$ cat src/rtl/toy_trap_csr.sv
// toy_trap_csr: machine-mode trap CSR sequencer.
//
// Takes a trap request from the retire unit and steps through a four-state
// sequence (IDLE -> CAPTURE -> COMMIT -> ACK). On the way it latches the trap
// payload, works out the handler address and updates mepc/mcause/mtval and
// mstatus.MIE/MPIE. In IDLE it also performs the mret restore. It holds the
// software-visible copies of the M-mode trap CSRs.
//
// Optional feature: define TOY_TRAP_VECTORED_EN to make mtvec.MODE[0]
// writable. With MODE=1, interrupts then vector to base + 4*cause[30:0].
// Without it, MODE reads 0 and every trap goes to the base.
//
// Reset is synchronous and active-high.
module toy_trap_csr #(
  parameter int                   REG_WIDTH   = 32,
  parameter int                   ADDR_WIDTH  = 32,
  parameter logic [REG_WIDTH-1:0] MTVEC_RESET = '0
) (
  input  logic                  clk,
  input  logic                  rst,
  // trap port from the retire unit
  input  logic                  trap_vld,
  input  logic [ADDR_WIDTH-1:0] trap_pc,
  input  logic [31:0]           trap_cause,
  input  logic [ADDR_WIDTH-1:0] trap_extra_info,
  input  logic                  trap_indebug,
  output logic                  trap_rdy,
  input  logic                  mret_en,
  // software CSR access
  input  logic                  csr_wr_en,
  input  logic [11:0]           csr_wr_addr,
  input  logic [REG_WIDTH-1:0]  csr_wr_data,
  input  logic [11:0]           csr_rd_addr,
  output logic [REG_WIDTH-1:0]  csr_rd_data,
  // live CSR values
  output logic [REG_WIDTH-1:0]  csr_mtvec,
  output logic [REG_WIDTH-1:0]  csr_mepc,
  output logic [REG_WIDTH-1:0]  csr_mcause,
  output logic [REG_WIDTH-1:0]  csr_mtval,
  output logic                  mstatus_mie,
  output logic [ADDR_WIDTH-1:0] trap_target_pc,
  output logic                  trap_busy
);

  localparam logic [11:0] ADDR_MSTATUS  = 12'h300;
  localparam logic [11:0] ADDR_MTVEC    = 12'h305;
  localparam logic [11:0] ADDR_MSCRATCH = 12'h340;
  localparam logic [11:0] ADDR_MEPC     = 12'h341;
  localparam logic [11:0] ADDR_MCAUSE   = 12'h342;
  localparam logic [11:0] ADDR_MTVAL    = 12'h343;

  typedef enum logic [1:0] {
    ST_IDLE    = 2'd0,
    ST_CAPTURE = 2'd1,
    ST_COMMIT  = 2'd2,
    ST_ACK     = 2'd3
  } state_t;

  // mtvec is WARL: MODE[1] is never writable, and MODE[0] is writable only
  // when vectored mode is built in.
  function automatic logic [REG_WIDTH-1:0] mtvec_warl(input logic [REG_WIDTH-1:0] v);
`ifdef TOY_TRAP_VECTORED_EN
    return v & ~REG_WIDTH'(2);
`else
    return v & ~REG_WIDTH'(3);
`endif
  endfunction

  state_t                r_state;
  state_t                w_state_nxt;

  // trap payload latched on acceptance so the sequence can finish even if
  // trap_vld drops early
  logic [ADDR_WIDTH-1:0] r_pc;
  logic [31:0]           r_cause;
  logic [ADDR_WIDTH-1:0] r_tval;

  logic [REG_WIDTH-1:0]  r_mtvec;
  logic [REG_WIDTH-1:0]  r_mscratch;
  logic [REG_WIDTH-1:0]  r_mepc;
  logic [REG_WIDTH-1:0]  r_mcause;
  logic [REG_WIDTH-1:0]  r_mtval;
  logic                  r_mie;
  logic                  r_mpie;
  logic [ADDR_WIDTH-1:0] r_target_pc;

  logic                  w_accept;
  logic                  w_commit;
  logic                  w_mret;
  logic                  w_wr_mstatus;
  logic                  w_wr_mtvec;
  logic                  w_wr_mscratch;
  logic                  w_wr_mepc;
  logic                  w_wr_mcause;
  logic                  w_wr_mtval;
  logic [ADDR_WIDTH-1:0] w_base;
  logic [ADDR_WIDTH-1:0] w_target;

  // State register for the trap sequencer
  always_ff @(posedge clk) begin
    // NOTE: sequential state always uses non-blocking assignments so every
    // register samples the pre-edge values of the others.
    if (rst) r_state <= ST_IDLE;
    else     r_state <= w_state_nxt;
  end

  // Next-state logic: a debug-mode trap skips straight to the acknowledge
  always_comb begin
    // NOTE: default first, so no path leaves w_state_nxt unassigned (no latch).
    w_state_nxt = r_state;
    unique case (r_state)
      ST_IDLE:    if (trap_vld) w_state_nxt = trap_indebug ? ST_ACK : ST_CAPTURE;
      ST_CAPTURE: w_state_nxt = ST_COMMIT;
      ST_COMMIT:  w_state_nxt = ST_ACK;
      ST_ACK:     w_state_nxt = ST_IDLE;
      default:    w_state_nxt = ST_IDLE;
    endcase
  end

  // Sequencer events and software write decode
  always_comb begin
    w_accept      = (r_state == ST_IDLE) && trap_vld && !trap_indebug;
    w_commit      = (r_state == ST_COMMIT);
    // a trap in the same IDLE cycle takes priority and the mret is dropped
    w_mret        = (r_state == ST_IDLE) && mret_en && !trap_vld;
    w_wr_mstatus  = csr_wr_en && (csr_wr_addr == ADDR_MSTATUS);
    w_wr_mtvec    = csr_wr_en && (csr_wr_addr == ADDR_MTVEC);
    w_wr_mscratch = csr_wr_en && (csr_wr_addr == ADDR_MSCRATCH);
    w_wr_mepc     = csr_wr_en && (csr_wr_addr == ADDR_MEPC);
    w_wr_mcause   = csr_wr_en && (csr_wr_addr == ADDR_MCAUSE);
    w_wr_mtval    = csr_wr_en && (csr_wr_addr == ADDR_MTVAL);
  end

  // Handler address: base is mtvec with the MODE bits cleared
  always_comb begin
    w_base   = r_mtvec[ADDR_WIDTH-1:0] & ~ADDR_WIDTH'(3);
    w_target = w_base;
`ifdef TOY_TRAP_VECTORED_EN
    // vectored interrupts only; the offset wraps modulo 2^ADDR_WIDTH
    if (r_mtvec[0] && r_cause[31])
      w_target = w_base + ADDR_WIDTH'({r_cause[30:0], 2'b00});
`endif
  end

  // Latch the trap payload on acceptance and the handler address in CAPTURE
  always_ff @(posedge clk) begin
    if (rst) begin
      r_pc        <= '0;
      r_cause     <= '0;
      r_tval      <= '0;
      r_target_pc <= '0;
    end else begin
      if (w_accept) begin
        r_pc    <= trap_pc;
        r_cause <= trap_cause;
        r_tval  <= trap_extra_info;
      end
      if (r_state == ST_CAPTURE) r_target_pc <= w_target;
    end
  end

  // mtvec and mscratch: software writes always apply
  always_ff @(posedge clk) begin
    if (rst) begin
      r_mtvec    <= mtvec_warl(MTVEC_RESET);
      r_mscratch <= '0;
    end else begin
      if (w_wr_mtvec)    r_mtvec    <= mtvec_warl(csr_wr_data);
      if (w_wr_mscratch) r_mscratch <= csr_wr_data;
    end
  end

  // Trap-updated CSRs: the COMMIT update beats a same-cycle software write
  always_ff @(posedge clk) begin
    if (rst) begin
      r_mepc   <= '0;
      r_mcause <= '0;
      r_mtval  <= '0;
      r_mie    <= 1'b0;
      r_mpie   <= 1'b0;
    end else if (w_commit) begin
      r_mepc   <= REG_WIDTH'(r_pc) & ~REG_WIDTH'(3);
      r_mcause <= REG_WIDTH'(r_cause);
      r_mtval  <= REG_WIDTH'(r_tval);
      r_mpie   <= r_mie;
      r_mie    <= 1'b0;
    end else begin
      if (w_wr_mepc)   r_mepc   <= csr_wr_data & ~REG_WIDTH'(3);
      if (w_wr_mcause) r_mcause <= csr_wr_data;
      if (w_wr_mtval)  r_mtval  <= csr_wr_data;
      // mret is a retire-side event and takes priority over a same-cycle
      // software mstatus write
      if (w_mret) begin
        r_mie  <= r_mpie;
        r_mpie <= 1'b1;
      end else if (w_wr_mstatus) begin
        r_mie  <= csr_wr_data[3];
        r_mpie <= csr_wr_data[7];
      end
    end
  end

  // Combinational CSR read port; unmapped addresses read zero
  always_comb begin
    csr_rd_data = '0;
    unique case (csr_rd_addr)
      ADDR_MSTATUS:  csr_rd_data = REG_WIDTH'({r_mpie, 3'b000, r_mie, 3'b000});
      ADDR_MTVEC:    csr_rd_data = r_mtvec;
      ADDR_MSCRATCH: csr_rd_data = r_mscratch;
      ADDR_MEPC:     csr_rd_data = r_mepc;
      ADDR_MCAUSE:   csr_rd_data = r_mcause;
      ADDR_MTVAL:    csr_rd_data = r_mtval;
      default:       csr_rd_data = '0;
    endcase
  end

  assign trap_rdy       = (r_state == ST_ACK);
  assign trap_busy      = (r_state != ST_IDLE);
  assign trap_target_pc = r_target_pc;
  assign csr_mtvec      = r_mtvec;
  assign csr_mepc       = r_mepc;
  assign csr_mcause     = r_mcause;
  assign csr_mtval      = r_mtval;
  assign mstatus_mie    = r_mie;

endmodule

$ cat config.mk
export PLATFORM = ihp-sg13g2
export DESIGN_NAME = toy_trap_csr
export DESIGN_NICKNAME = d
export VERILOG_FILES = /design/src/rtl/toy_trap_csr.sv
export SDC_FILE = /design/constraint.sdc
export NUM_CORES = 1
export LEC_CHECK = 0
export BUFFER_PORTS_ARGS = -buffer_cell sg13g2_buf_4
export CORE_MARGIN = 30
export CORE_UTILIZATION = 59
export CTS_CLUSTER_DIAMETER = 80
export DETAILED_ROUTE_END_ITERATION = 8
export MAX_ROUTING_LAYER = Metal4
export PLACE_DENSITY = 0.93
export SLEW_MARGIN = 20
export SYNTH_ARGS = -nofsm -noshare
export SYNTH_HDL_FRONTEND = slang
export SYNTH_SLANG_ARGS = --single-unit
$ cat constraint.sdc
create_clock -name clk -period 1.7 [get_ports clk]
set_input_delay 0.17 -clock clk [delete_from_list [all_inputs] [get_ports clk]]
set_output_delay 0.17 -clock clk [all_outputs]
set_load 0.05 [all_outputs]
==> metrics.md, run 1 <==
| Metric | Value |
|---|---|
| Status | finished clean |
| Hold WS | 0.0300 ns |
| DR pass1 iterations | 6 |
| Num CTS Buffers | 45 |
| R2R Setup Slk | 0.17 ns |
| Unrepaired setup endpoints after global routing | no |
| DR WL/cell | 34.3 um |
| Root Driver | buf_8 |
| Placed inst area | 0.0332 mm^2 |
| Total GRT Usage | 0.192 |
| First-pass GRT wire length | 114 mm |
| Worst-case reg-to-reg path depth | 5 |
| DR top layer | Metal4 |
| Cell taking the most area after synthesis | dfrbpq_1 |
| Final worst setup slack | 0.114 ns |
| # diodes | 0 |
| Critical Path RT | 1.53 ns |
| H-tree Lvls | 3 |
| Mux cell area share after synthesis | 0.0237 |
| Complex-gate fraction of the synthesized area | 0.155 |
| Crit Path Max Fanout | 8 |
| Final setup vio count | 0 |
| Routed Antenna Nets | 0 |
| Syn-to-layout area delta | 35.7% |
| Ys Warns | 1 |
| Max-fanout violation count | 0 |
| Minimum clock period | 1.59 ns |
| Fin area | 0.0353 mm^2 |
| Hold path start | trap_pc[3] |
| Setup slack at placement | -0.0120 ns |
| DR WL Metal3 | 33.6 mm |
| Ratio of final minimum period to clock period | 0.933 |
| VDD IR max | 9.00 mV |
| Xor/xnor share of the synthesized area | 0 |
| Hold depth | 3 |
| Relative slew slack | 0.826 |
| CP max stage delay | 0.20 ns |
| Worst-skew pair later-pin latency | 0.31 ns |
| Clock sinks | 284 |
| GRT overflow | 0 |
| Fmax | 0.631 GHz |
| Post-detail-place hpwl | 63.5 mm |
| Layout Nets | 2,463 |
| WL Metal4 | 8.18 mm |
| Register bit total from synthesis | 284 |
| Final wirelength | 79.3 mm |
| Core ar. | 0.0436 mm^2 |
| Via density | 6.44 |
| Antenna violations before repair | 0 |
| GPL Wtd Cong | 0.754 |
| Min-delay worst type | primary input to flip-flop |
| IO buf count | 344 |
| Largest net degree at the start of global routing | 9 |
| Full die area | 0.0729 mm^2 |
| Critical Path Start Type | primary input |
| Pin slew with the least headroom to its limit | 0.437 ns |
| Initial Util | 0.597 |
| Crit path kind | primary input to output port |
| Max Cap Viol | 0 |
| Initial drt markers | 1,462 |
| Most common cell after layout, fill and taps aside | nand2_1 |
| Top cells by area, synth | dfrbpq_1 53%, nand2_1 11%, a21oi_1 6.7% |
| DR DRC count | 0 |
| Worst setup EP type | output port |
| Via count | 14,900 |
| Die Wd | 270 um |
| Final Core Density | 0.811 |
| Mean Syn Cell Area | 17.0 um^2 |
| Synth unique cells | 28 |
| Critical Path, Cell by Cell | buf_4 -> nor4_2 -> buf_1 -> and4_2 -> buf_4 -> buf_1 -> buf_1 -> a22oi_1 -> inv_1 -> buf_4 |
| Worst EP arrival | 1.42 ns |
| Num tapcells | 0 |
| Seq/Total Area, Yosys | 0.534 |
| Vias in the first global route | 14,200 |
| PwrDens | 490 mW/mm^2 |
| Max-slew violation count | 0 |
| Commonest cells after routing, fill and taps aside | 378 x nand2_1, 354 x buf_4, 284 x dfrbpq_1, 284 x tiehi, 216 x buf_1 |
| Hold Crit Endpoint | r_pc[3]$_SDFFE_PP0P_ |
| P_leak | 820 nW |
| Clk buf depth | 3 |
| Main combinational cell family by area after synthesis | simple AND/OR/NAND/NOR gates |
| Pwr Total | 17.3 mW |
| Clock-pin transition on the worst setup and hold timing paths | 0.03 ns |
| DRT Metal2 WL | 37.5 mm |
| Share of cells above drive strength 1 | 0.192 |
| Post-synthesis simple-gate area fraction | 0.204 |
| Reg-to-Reg Start | r_state[1]$_SDFFE_PP0P_ |
| Endpoints failing hold | 0 |
| CTS tree | built |
| Cell area after synthesis | 0.0260 mm^2 |
| Synth top area share | 0.534 |
| Clock skew | 0.0109 ns |
| Row count | 55 |
| # IOs | 353 |
| Worst path slowest cell | nor4_2 |
| Vert. Die Dim | 270 um |
| FF-to-FF End | csr_mtval[9]$_SDFFE_PP0P_ |
| Synth Instances | 1,530 |
registers in the layout, indices dropped and copies added (netlist names):
register        cells
csr_mcause         32
csr_mepc           30
csr_mtval          32
csr_mtvec          30
mstatus_mie         1
r_cause            32
r_mpie              1
r_mscratch         32
r_pc               30
r_state             2
r_tval             32
trap_target_pc     30
cell usage after synthesis:
cell and n:
buf_16 1, buf_2 30, a22oi_1 60, nand2_1 378, nor2b_1 3, tiehi 1
and4_1 36, and3_1 2, nand3b_1 1, inv_1 18, nand2b_2 1, buf_8 39
nor2_1 96, a21oi_1 193, mux2_1 34, nor4_2 4, nor3_1 96, nand2b_1 4
tielo 1, nand4_1 9, buf_4 15, nand3_1 7, dfrbpq_1 284, o21ai_1 31
a221oi_1 94, and2_1 8, buf_1 81, nor4_1 3
per-layer routing:
metal | vias up | track usage
Metal1 | 6904 | -
Metal2 | 6941 | 0.344
Metal3 | 1010 | 0.208
Metal4 | 0 | 0.0204
Metal5 | - | -
repair_timing:
action                                 4_1_cts  5_1_grt
setup buffers                                3        2
pin swaps                                    1        2
gates resized for setup                      1        1
endpoints found under the hold margin        0        2
setup endpoints to repair                    5        3
hold buffers                                 0        2
cell type report:
class | count | area (um^2)
Sequential cell | 284 | 13900
Multi-Input combinational cell | 1060 | 9970
Fill cell | 1550 | 8260
Timing Repair Buffer | 606 | 7220
Tie cell | 290 | 2100
Clock buffer | 49 | 2030
Inverter | 18 | 98.0
Clock inverter | 1 | 10.9
worst max-delay path by stage:
stage	start	endpoint	slack, ns
2_1_floorplan	csr_rd_addr[4]	csr_rd_data[10]	0.28
3_3_place_gp	csr_rd_addr[4]	csr_rd_data[16]	0.12
3_5_place_dp	csr_rd_addr[4]	csr_rd_data[0]	-0.01
4_1_cts	csr_rd_addr[11]	csr_rd_data[0]	0.05
5_1_grt	csr_rd_addr[4]	csr_rd_data[18]	0.0007
6_report	csr_rd_addr[4]	csr_rd_data[0]	0.11
per-stage QoR:
stage          std cells  setup TNS [ns]
2_1_floorplan       1818               0
5_1_grt             2308               0
3_3_place_gp        2250               0
3_5_place_dp        2251         -0.0120
4_1_cts             2304               0
6_report            2308               0
worst max-delay path: cells and delay by family:
family                 cells  cell delay, ns
buffers and inverters      7            0.75
and+or+nand+nor            2            0.39
AOI/OAI and AO/OA          1            0.10
power by group:
group          internal [mW]  switching (mW)
clock                   3.80            2.01
combinational          0.696            1.19
sequential              9.46           0.169
total                   14.0            3.36
logic make-up after synthesis:
logic type | count (synthesis)
simple gates | 648
compound gates | 378
flops | 284
buf+inv | 184
mux | 34
other cells | 2
No activity file was read; power rests on OpenSTA's default activity.
==> inputs of run 2 (changes only) <==
--- a/config.mk
+++ b/config.mk
@@ -7,11 +7,11 @@
 export LEC_CHECK = 0
 export BUFFER_PORTS_ARGS = -buffer_cell sg13g2_buf_4
 export CORE_MARGIN = 30
-export CORE_UTILIZATION = 59
+export CORE_UTILIZATION = 50
 export CTS_CLUSTER_DIAMETER = 80
 export DETAILED_ROUTE_END_ITERATION = 8
 export MAX_ROUTING_LAYER = Metal4
-export PLACE_DENSITY = 0.93
+export PLACE_DENSITY = 0.84
 export SLEW_MARGIN = 20
 export SYNTH_ARGS = -nofsm -noshare
 export SYNTH_HDL_FRONTEND = slang
==> constraint.sdc (replaced) <==
create_clock -name clk -period 1.4 [get_ports clk]
set_input_delay 0.14 -clock clk [delete_from_list [all_inputs] [get_ports clk]]
set_output_delay 0.14 -clock clk [all_outputs]
set_load 0.05 [all_outputs]
==> metrics.md, run 2 (same netlist as run 1, synthesis figures left out) <==
| Metric | Value |
|---|---|
| Largest net degree at the start of global routing | 9 (unchanged) |
| Endpoints failing hold | 0 (unchanged) |
| Final setup vio count | 16 (was 0) |
| DR pass1 iterations | 5 (was 6) |
| H-tree Lvls | 3 (unchanged) |
| Minimum clock period | 1.48 ns |
| Worst path slowest cell | and4_2 (was nor4_2) |
| CTS tree | built (unchanged) |
| Antenna violations before repair | 0 (unchanged) |
| Max-slew violation count | 0 (unchanged) |
| Final wirelength | 81.8 mm (was 79.3 mm) |
| Initial drt markers | 1,296 (was 1,462) |
| Vias in the first global route | 14,900 (was 14,200) |
| First-pass GRT wire length | 117 mm (was 114 mm) |
| GRT overflow | 0 (unchanged) |
| Critical Path Start Type | primary input (unchanged) |
| Num CTS Buffers | 46 (was 45) |
| FF/Latch Area | 0.0139 mm^2 (unchanged) |
| Unrepaired setup endpoints after global routing | yes (was no) |
| Vert. Die Dim | 288 um (was 270 um) |
| Worst setup EP type | output port (unchanged) |
| Pwr Total | 21.5 mW (was 17.3 mW) |
| Post-detail-place hpwl | 65.7 mm (was 63.5 mm) |
| Core ar. | 0.0516 mm^2 (was 0.0436 mm^2) |
| Status | complete, but fails checks (was finished clean) |
| # diodes | 0 (unchanged) |
| Max-fanout violation count | 0 (unchanged) |
| DR DRC count | 0 (unchanged) |
| CP max stage delay | 0.20 ns (about the same) |
| Routed Antenna Nets | 0 (unchanged) |
| # IOs | 353 (unchanged) |
| Worst-skew pair later-pin latency | 0.31 ns (about the same) |
| Layout Nets | 2,592 (was 2,463) |
| Crit path kind | primary input to output port (unchanged) |
| Failing checks | negative setup slack |
| Fmax | 0.676 GHz |
| Clock skew | 0.00567 ns (was 0.0109 ns) |
| Footprint of the multi-input gates | 0.00998 mm^2 (was 0.00997 mm^2) |
| Max Cap Viol | 0 (unchanged) |
| Row count | 60 (was 55) |
| Clock-pin transition on the worst setup and hold timing paths | 0.03 ns (about the same) |
| Num tapcells | 0 (unchanged) |
| Placed Instances | 2,269 (was 2,251) |
| Root Driver | buf_8 (unchanged) |
| WL Metal4 | 6.39 mm (was 8.18 mm) |
| Final worst setup slack | -0.0785 ns (was 0.114 ns) |
| Hold depth | 3 (unchanged) |
| DR WL/cell | 33.6 um (was 34.3 um) |
| Full die area | 0.0831 mm^2 (was 0.0729 mm^2) |
| GPL Wtd Cong | 0.753 (was 0.754) |
| Ratio of final minimum period to clock period | 1.06 |
| Setup slack at placement | -0.137 ns (was -0.0120 ns) |
| Most common cell after layout, fill and taps aside | nand2_1 (unchanged) |
| PwrDens | 566 mW/mm^2 (was 490 mW/mm^2) |
| Post-Layout Cell Count | 2,439 (was 2,308) |
| Crit Path Max Fanout | 8 (unchanged) |
| Relative slew slack | 0.869 (was 0.826) |
| Critical Path RT | 1.26 ns (was 1.53 ns) |
| Commonest cells after routing, fill and taps aside | 378 x nand2_1, 359 x buf_4, 284 x dfrbpq_1, 284 x tiehi, 193 x a21oi_1 (was 378 x nand2_1, 354 x buf_4, 284 x dfrbpq_1, 284 x tiehi, 216 x buf_1) |
| Critical Path, Cell by Cell | buf_16 -> nor4_2 -> buf_2 -> buf_2 -> and4_2 -> buf_8 -> buf_16 -> a22oi_1 -> o21ai_1 -> buf_4 (was buf_4 -> nor4_2 -> buf_1 -> and4_2 -> buf_4 -> buf_1 -> buf_1 -> a22oi_1 -> inv_1 -> buf_4) |
| IO buf count | 344 (unchanged) |
| Pin slew with the least headroom to its limit | 0.329 ns (was 0.437 ns) |
| Total GRT Usage | 0.170 (was 0.192) |
| P_leak | 1210 nW (was 820 nW) |
| Share of cells above drive strength 1 | 0.210 (was 0.192) |
| Syn-to-layout area delta | 45.6% (was 35.7%) |
| Via count | 14,800 (was 14,900) |
| Die Wd | 288 um (was 270 um) |
| DRT Metal2 WL | 39.7 mm (was 37.5 mm) |
| Worst EP arrival | 1.34 ns (was 1.42 ns) |
| DR WL Metal3 | 35.8 mm (was 33.6 mm) |
| Clock sinks | 284 (unchanged) |
| VDD IR max | 14.3 mV (was 9.00 mV) |
| TNS Setup | -0.420 ns (was 0 ns) |
| Clk buf depth | 3 (unchanged) |
| Min-delay worst type | primary input to flip-flop (unchanged) |
| Initial Util | 0.505 (was 0.597) |
| # fillers | 2,081 (was 1,550) |
| Worst-case reg-to-reg path depth | 7 (was 5) |
| Via density | 6.09 (was 6.44) |
## run 2: where the power goes
part           total [mW]  switching (mW)  internal [mW]
combinational        2.53            1.48           1.04
sequential           11.7           0.200           11.5
clock                7.26            2.49           4.77
total                21.5            4.18           17.3
## run 2: worst paths after layout
| kind | startpoint | endpoint | slack [ns] |
|---|---|---|---|
| worst min register to register | r_mscratch[29]$_SDFFE_PP0P_ | r_mscratch[29]$_SDFFE_PP0P_ | 0.30 |
| worst min-delay path | trap_cause[1] | r_cause[1]$_SDFFE_PP0P_ | 0.02 |
| worst max register to register | r_state[1]$_SDFFE_PP0P_ | csr_mcause[0]$_SDFFE_PP0P_ | 0.09 |
| worst max-delay path | csr_rd_addr[3] | csr_rd_data[16] | -0.08 |
## run 2: area by class of cell
class | instances | area share
Tie cell | 290 | 0.0555
Multi-Input combinational cell | 1060 | 0.263
Sequential cell | 284 | 0.367
Clock inverter | 2 | 0.000383
Timing Repair Buffer | 734 | 0.256
Inverter | 18 | 0.00258
Clock buffer | 51 | 0.0553
## run 2: through the flow
step | area [um^2] | utilization | hold slack (ns)
after floorplan | 28100 | - | 0.246
after global placement | 33700 | 0.654 | 0.283
after detailed placement | 33700 | 0.654 | 0.288
after CTS | 37400 | 0.725 | 0.0000417
after global routing | 37900 | 0.735 | -0.00332
final | 37900 | 0.735 | 0.0215
## run 2: what timing repair did
item / in CTS / in global routing
endpoints found under the hold margin: 84 / 24
gates resized for setup: 17 / 18
setup endpoints to repair: 32 / 45
setup buffers: 10 / 5
hold buffers: 83 / 21
pin swaps: 14 / 21
## run 2: worst max-delay path: cells and delay by family
| family | cells | cell delay [ns] |
|---|---|---|
| AO/OA/AOI/OAI | 2 | 0.20 |
| buffers and inverters | 6 | 0.67 |
| AND/OR/NAND/NOR | 2 | 0.33 |
## run 2: routing by layer
| layer | global-route usage | share of wire | up-vias |
|---|---|---|---|
| Metal1 | - | - | 7151 |
| Metal2 | 0.293 | 0.48 | 6952 |
| Metal3 | 0.194 | 0.44 | 739 |
| Metal4 | 0.0183 | 0.078 | 0 |
| Metal5 | - | 0 | - |
==> inputs of run 3 (changes only) <==
--- a/config.mk
+++ b/config.mk
@@ -5,10 +5,11 @@
 export SDC_FILE = /design/constraint.sdc
 export NUM_CORES = 1
 export LEC_CHECK = 0
+export ABC_AREA = 1
 export BUFFER_PORTS_ARGS = -buffer_cell sg13g2_buf_4
 export CORE_MARGIN = 30
 export CORE_UTILIZATION = 50
-export CTS_CLUSTER_DIAMETER = 80
+export CTS_CLUSTER_DIAMETER = 120
 export DETAILED_ROUTE_END_ITERATION = 8
 export MAX_ROUTING_LAYER = Metal4
 export PLACE_DENSITY = 0.84
==> metrics.md, run 3 <==
| Metric | Value |
|---|---|
| Footprint of the multi-input gates | 0.00982 mm^2 (was 0.00998 mm^2) |
| Via density | 5.74 (was 6.09) |
| H-tree Lvls | 3 (unchanged) |
| Most common cell in the synthesized netlist | a21oi_1 (was nand2_1) |
| Largest net degree at the start of global routing | 9 (unchanged) |
| CP endpoint | csr_rd_data[4] (was csr_rd_data[16]) |
| Global-route Metal4 utilization | 0.0131 (was 0.0183) |
| Clock share of power | 0.330 (was 0.338) |
| Synth Instances | 1,793 (was 1,530) |
| Critical Path RT | 1.26 ns (about the same) |
| Worst setup EP type | output port (unchanged) |
| Combinational share of power | 0.117 (was 0.118) |
| Top cells by area, synth | dfrbpq_1 53%, a21oi_1 9.8%, o21ai_1 8.7% (was dfrbpq_1 53%, nand2_1 11%, a21oi_1 6.7%) |
| IO buf count | 344 (unchanged) |
| Most common cell after layout, fill and taps aside | buf_4 (was nand2_1) |
| Total GRT Usage | 0.163 (was 0.170) |
| First-pass GRT wire length | 113 mm (was 117 mm) |
| Pwr Total | 21.3 mW (was 21.5 mW) |
| Cell area after synthesis | 0.0263 mm^2 (was 0.0260 mm^2) |
| FF-to-FF End | csr_mepc[21]$_SDFFE_PP0P_ (was csr_mcause[0]$_SDFFE_PP0P_) |
| Share of cells above drive strength 1 | 0.204 (was 0.210) |
| Initial drt markers | 980 (was 1,296) |
| Unrepaired setup endpoints after global routing | yes (unchanged) |
| Minimum clock period | 1.38 ns (was 1.48 ns) |
| Max-slew violation count | 0 (unchanged) |
| Final wirelength | 78.4 mm (was 81.8 mm) |
| Endpoints failing hold | 0 (unchanged) |
| Full die area | 0.0837 mm^2 (was 0.0831 mm^2) |
| Final setup vio count | 0 (was 16) |
| GRT overflow | 0 (unchanged) |
| Register bit total from synthesis | 284 (unchanged) |
| P_leak | 1240 nW (was 1210 nW) |
| GPL Wtd Cong | 0.723 (was 0.753) |
| Num CTS Buffers | 45 (was 46) |
| Post-detail-place hpwl | 64.5 mm (was 65.7 mm) |
| PwrDens | 576 mW/mm^2 (was 566 mW/mm^2) |
| VDD IR max | 13.4 mV (was 14.3 mV) |
| DR pass1 iterations | 5 (unchanged) |
| # IOs | 353 (unchanged) |
| Status | finished clean (was complete, but fails checks) |
| Mean Syn Cell Area | 14.7 um^2 (was 17.0 um^2) |
| Clk buf depth | 3 (unchanged) |
| Pin slew with the least headroom to its limit | 0.360 ns (was 0.329 ns) |
| Min-delay worst type | primary input to flip-flop (unchanged) |
| Crit Path Max Fanout | 8 (unchanged) |
| # diodes | 0 (unchanged) |
| Commonest cells after routing, fill and taps aside | 340 x buf_4, 285 x a21oi_1, 284 x dfrbpq_1, 284 x tiehi, 252 x o21ai_1 (was 378 x nand2_1, 359 x buf_4, 284 x dfrbpq_1, 284 x tiehi, 193 x a21oi_1) |
| Net Switching | 4.22 mW (was 4.18 mW) |
| CTS tree | built (unchanged) |
| Clock-pin transition on the worst setup and hold timing paths | 0.02 ns (was 0.03 ns) |
| DR WL/cell | 30.2 um (was 33.6 um) |
| Die Wd | 289 um (was 288 um) |
| Post-Layout Cell Count | 2,601 (was 2,439) |
| CP startpoint | csr_rd_addr[7] (was csr_rd_addr[3]) |
| Metal2 global-route usage | 0.275 (was 0.293) |
| Synth top area share | 0.529 (was 0.534) |
| Max Cap Viol | 0 (unchanged) |
| Core ar. | 0.0519 mm^2 (was 0.0516 mm^2) |
| Num tapcells | 0 (unchanged) |
| Ys Warns | 1 (unchanged) |
| Sw frac | 0.198 (was 0.195) |
| Relative slew slack | 0.856 (was 0.869) |
| R2R Setup Slk | 0.11 ns (was 0.09 ns) |
| Main synth FF type | dfrbpq_1 (unchanged) |
| Post-synth top cells | 285 x a21oi_1, 284 x dfrbpq_1, 252 x o21ai_1, 244 x nand2_1, 228 x inv_1 (was 378 x nand2_1, 284 x dfrbpq_1, 193 x a21oi_1, 96 x nor2_1, 96 x nor3_1) |
| Vias in the first global route | 14,700 (was 14,900) |
| Worst-skew pair later-pin latency | 0.31 ns (about the same) |
| Reg-to-Reg Start | r_state[0]$_SDFFE_PP0P_ (was r_state[1]$_SDFFE_PP0P_) |
| Fmax | 0.724 GHz (was 0.676 GHz) |
| Pint | 17.1 mW (was 17.3 mW) |
| Root Driver | buf_8 (unchanged) |
| Clock sinks | 284 (unchanged) |
| Clock skew | 0.00517 ns (was 0.00567 ns) |
| Routed Antenna Nets | 0 (unchanged) |
| Seq pwr share | 0.552 (was 0.544) |
| Row count | 60 (unchanged) |
| Vert. Die Dim | 289 um (was 288 um) |
| Worst-case reg-to-reg path depth | 11 (was 7) |
| FF/Latch Area | 0.0139 mm^2 (unchanged) |
| Critical Path Start Type | primary input (unchanged) |
| DR DRC count | 0 (unchanged) |
| Ratio of final minimum period to clock period | 0.987 (was 1.06) |
| # fillers | 2,290 (was 2,081) |
| Antenna violations before repair | 0 (unchanged) |
| Via count | 14,900 (was 14,800) |
| Busiest grt layer | Metal2 (unchanged) |
| Synth unique cells | 23 (was 28) |
| Placed Instances | 2,539 (was 2,269) |
| Layout Nets | 2,756 (was 2,592) |
| Metal3 usage | 0.192 (was 0.194) |
| Initial Util | 0.506 (was 0.505) |
| Syn-to-layout area delta | 40.9% (was 45.6%) |
| Max-fanout violation count | 0 (unchanged) |
| Seq/Total Area, Yosys | 0.529 (was 0.534) |
| Crit path kind | primary input to output port (unchanged) |
| Cell taking the most area after synthesis | dfrbpq_1 (unchanged) |
| Worst EP arrival | 1.24 ns (was 1.34 ns) |
-- run 3: cell count changes after synthesis, moves of 34 or more --
cell      previous run  this run
and4_1              36         0
nand3_1              7       129
mux2_1              34         0
inv_1               18       228
a22oi_1             60         2
a221oi_1            94         0
o21ai_1             31       252
nand2_1            378       244
a21oi_1            193       285
-- run 3: area by class of cell --
type                    count  area share
flip-flops and latches    284       0.376
clock buffers              49      0.0547
multi-input cells        1125       0.265
repair buffers            623       0.214
inverters                 229      0.0338
tie cells                 290      0.0568
clock inverters             1    0.000294
-- run 3: how the worst min path moves through the flow --
stage	cells past startpoint	slack [ns]	endpoint	start
finish	3	0.03	r_mscratch[18]$_SDFFE_PP0P_	csr_wr_data[18]
global route	3	0.0002	r_cause[11]$_SDFFE_PP0P_	trap_cause[11]
CTS	3	0.001	r_mscratch[6]$_SDFFE_PP0P_	csr_wr_data[6]
detailed placement	2	0.29	r_tval[27]$_SDFFE_PP0P_	r_tval[27]$_SDFFE_PP0P_
global placement	1	0.28	r_state[0]$_SDFFE_PP0P_	r_state[0]$_SDFFE_PP0P_
floorplan	2	0.25	mstatus_mie$_SDFFE_PP0P_	csr_wr_data[3]
-- run 3: kinds of logic after synthesis --
logic type	Yosys count	synth area share
flip-flops	284	0.529
buffers and inverters	382	0.104
AO/OA/AOI/OAI	539	0.186
other	2	0.000552
AND/OR/NAND/NOR	586	0.180
-- run 3: what timing repair did --
| action | 4_1_cts | 5_1_grt |
|---|---|---|
| setup buffers | 0 | 2 |
| hold endpoints to repair | 0 | 10 |
| resized for setup | 0 | 77 |
| endpoints found under the setup margin | 0 | 84 |
| hold buffers | 0 | 10 |
-- run 3: power groups by stage --
| stage | Combinational, mW | Sequential [mW] | Clock [mW] |
|---|---|---|---|
| floorplan | 0.951 | 12.2 | 0 |
| global placement | 2.34 | 11.9 | 0 |
| detailed placement | 2.41 | 11.9 | 0 |
| CTS | 2.44 | 11.8 | 7.03 |
| global route | 2.70 | 11.8 | 7.30 |
| finish | 2.51 | 11.8 | 7.04 |
-- run 3: worst max-delay path, stage by stage --
cell and delay [ns]:
buf_4 0.06, inv_1 0.03, nand3_1 0.10, nor2_2 0.12, nand3_1 0.14, buf_4 0.13
buf_8 0.09, buf_4 0.09, nor3_1 0.12, nor2_1 0.06, nand3_1 0.07, buf_8 0.10
-- run 3: per-layer routing --
| metal | vias to the layer above | wire (um) |
|---|---|---|
| Metal5 | - | 0 |
| Metal4 | 0 | 5840 |
| Metal3 | 657 | 35400 |
| Metal2 | 6824 | 37200 |
| Metal1 | 7458 | - |
-- run 3: per-stage QoR --
step | instance area [um^2] | setup TNS [ns] | hold slack (ns) | setup slack (ns) | util
detailed placement | 34400 | -0.00432 | 0.288 | -0.00432 | 0.662
global placement | 34400 | 0 | 0.278 | 0.0142 | 0.662
floorplan | 28400 | 0 | 0.250 | 0.246 | -
global route | 37000 | -0.285 | 0.000244 | -0.0594 | 0.713
finish | 37000 | 0 | 0.0275 | 0.0188 | 0.713
CTS | 36400 | 0 | 0.00132 | 0.00609 | 0.701
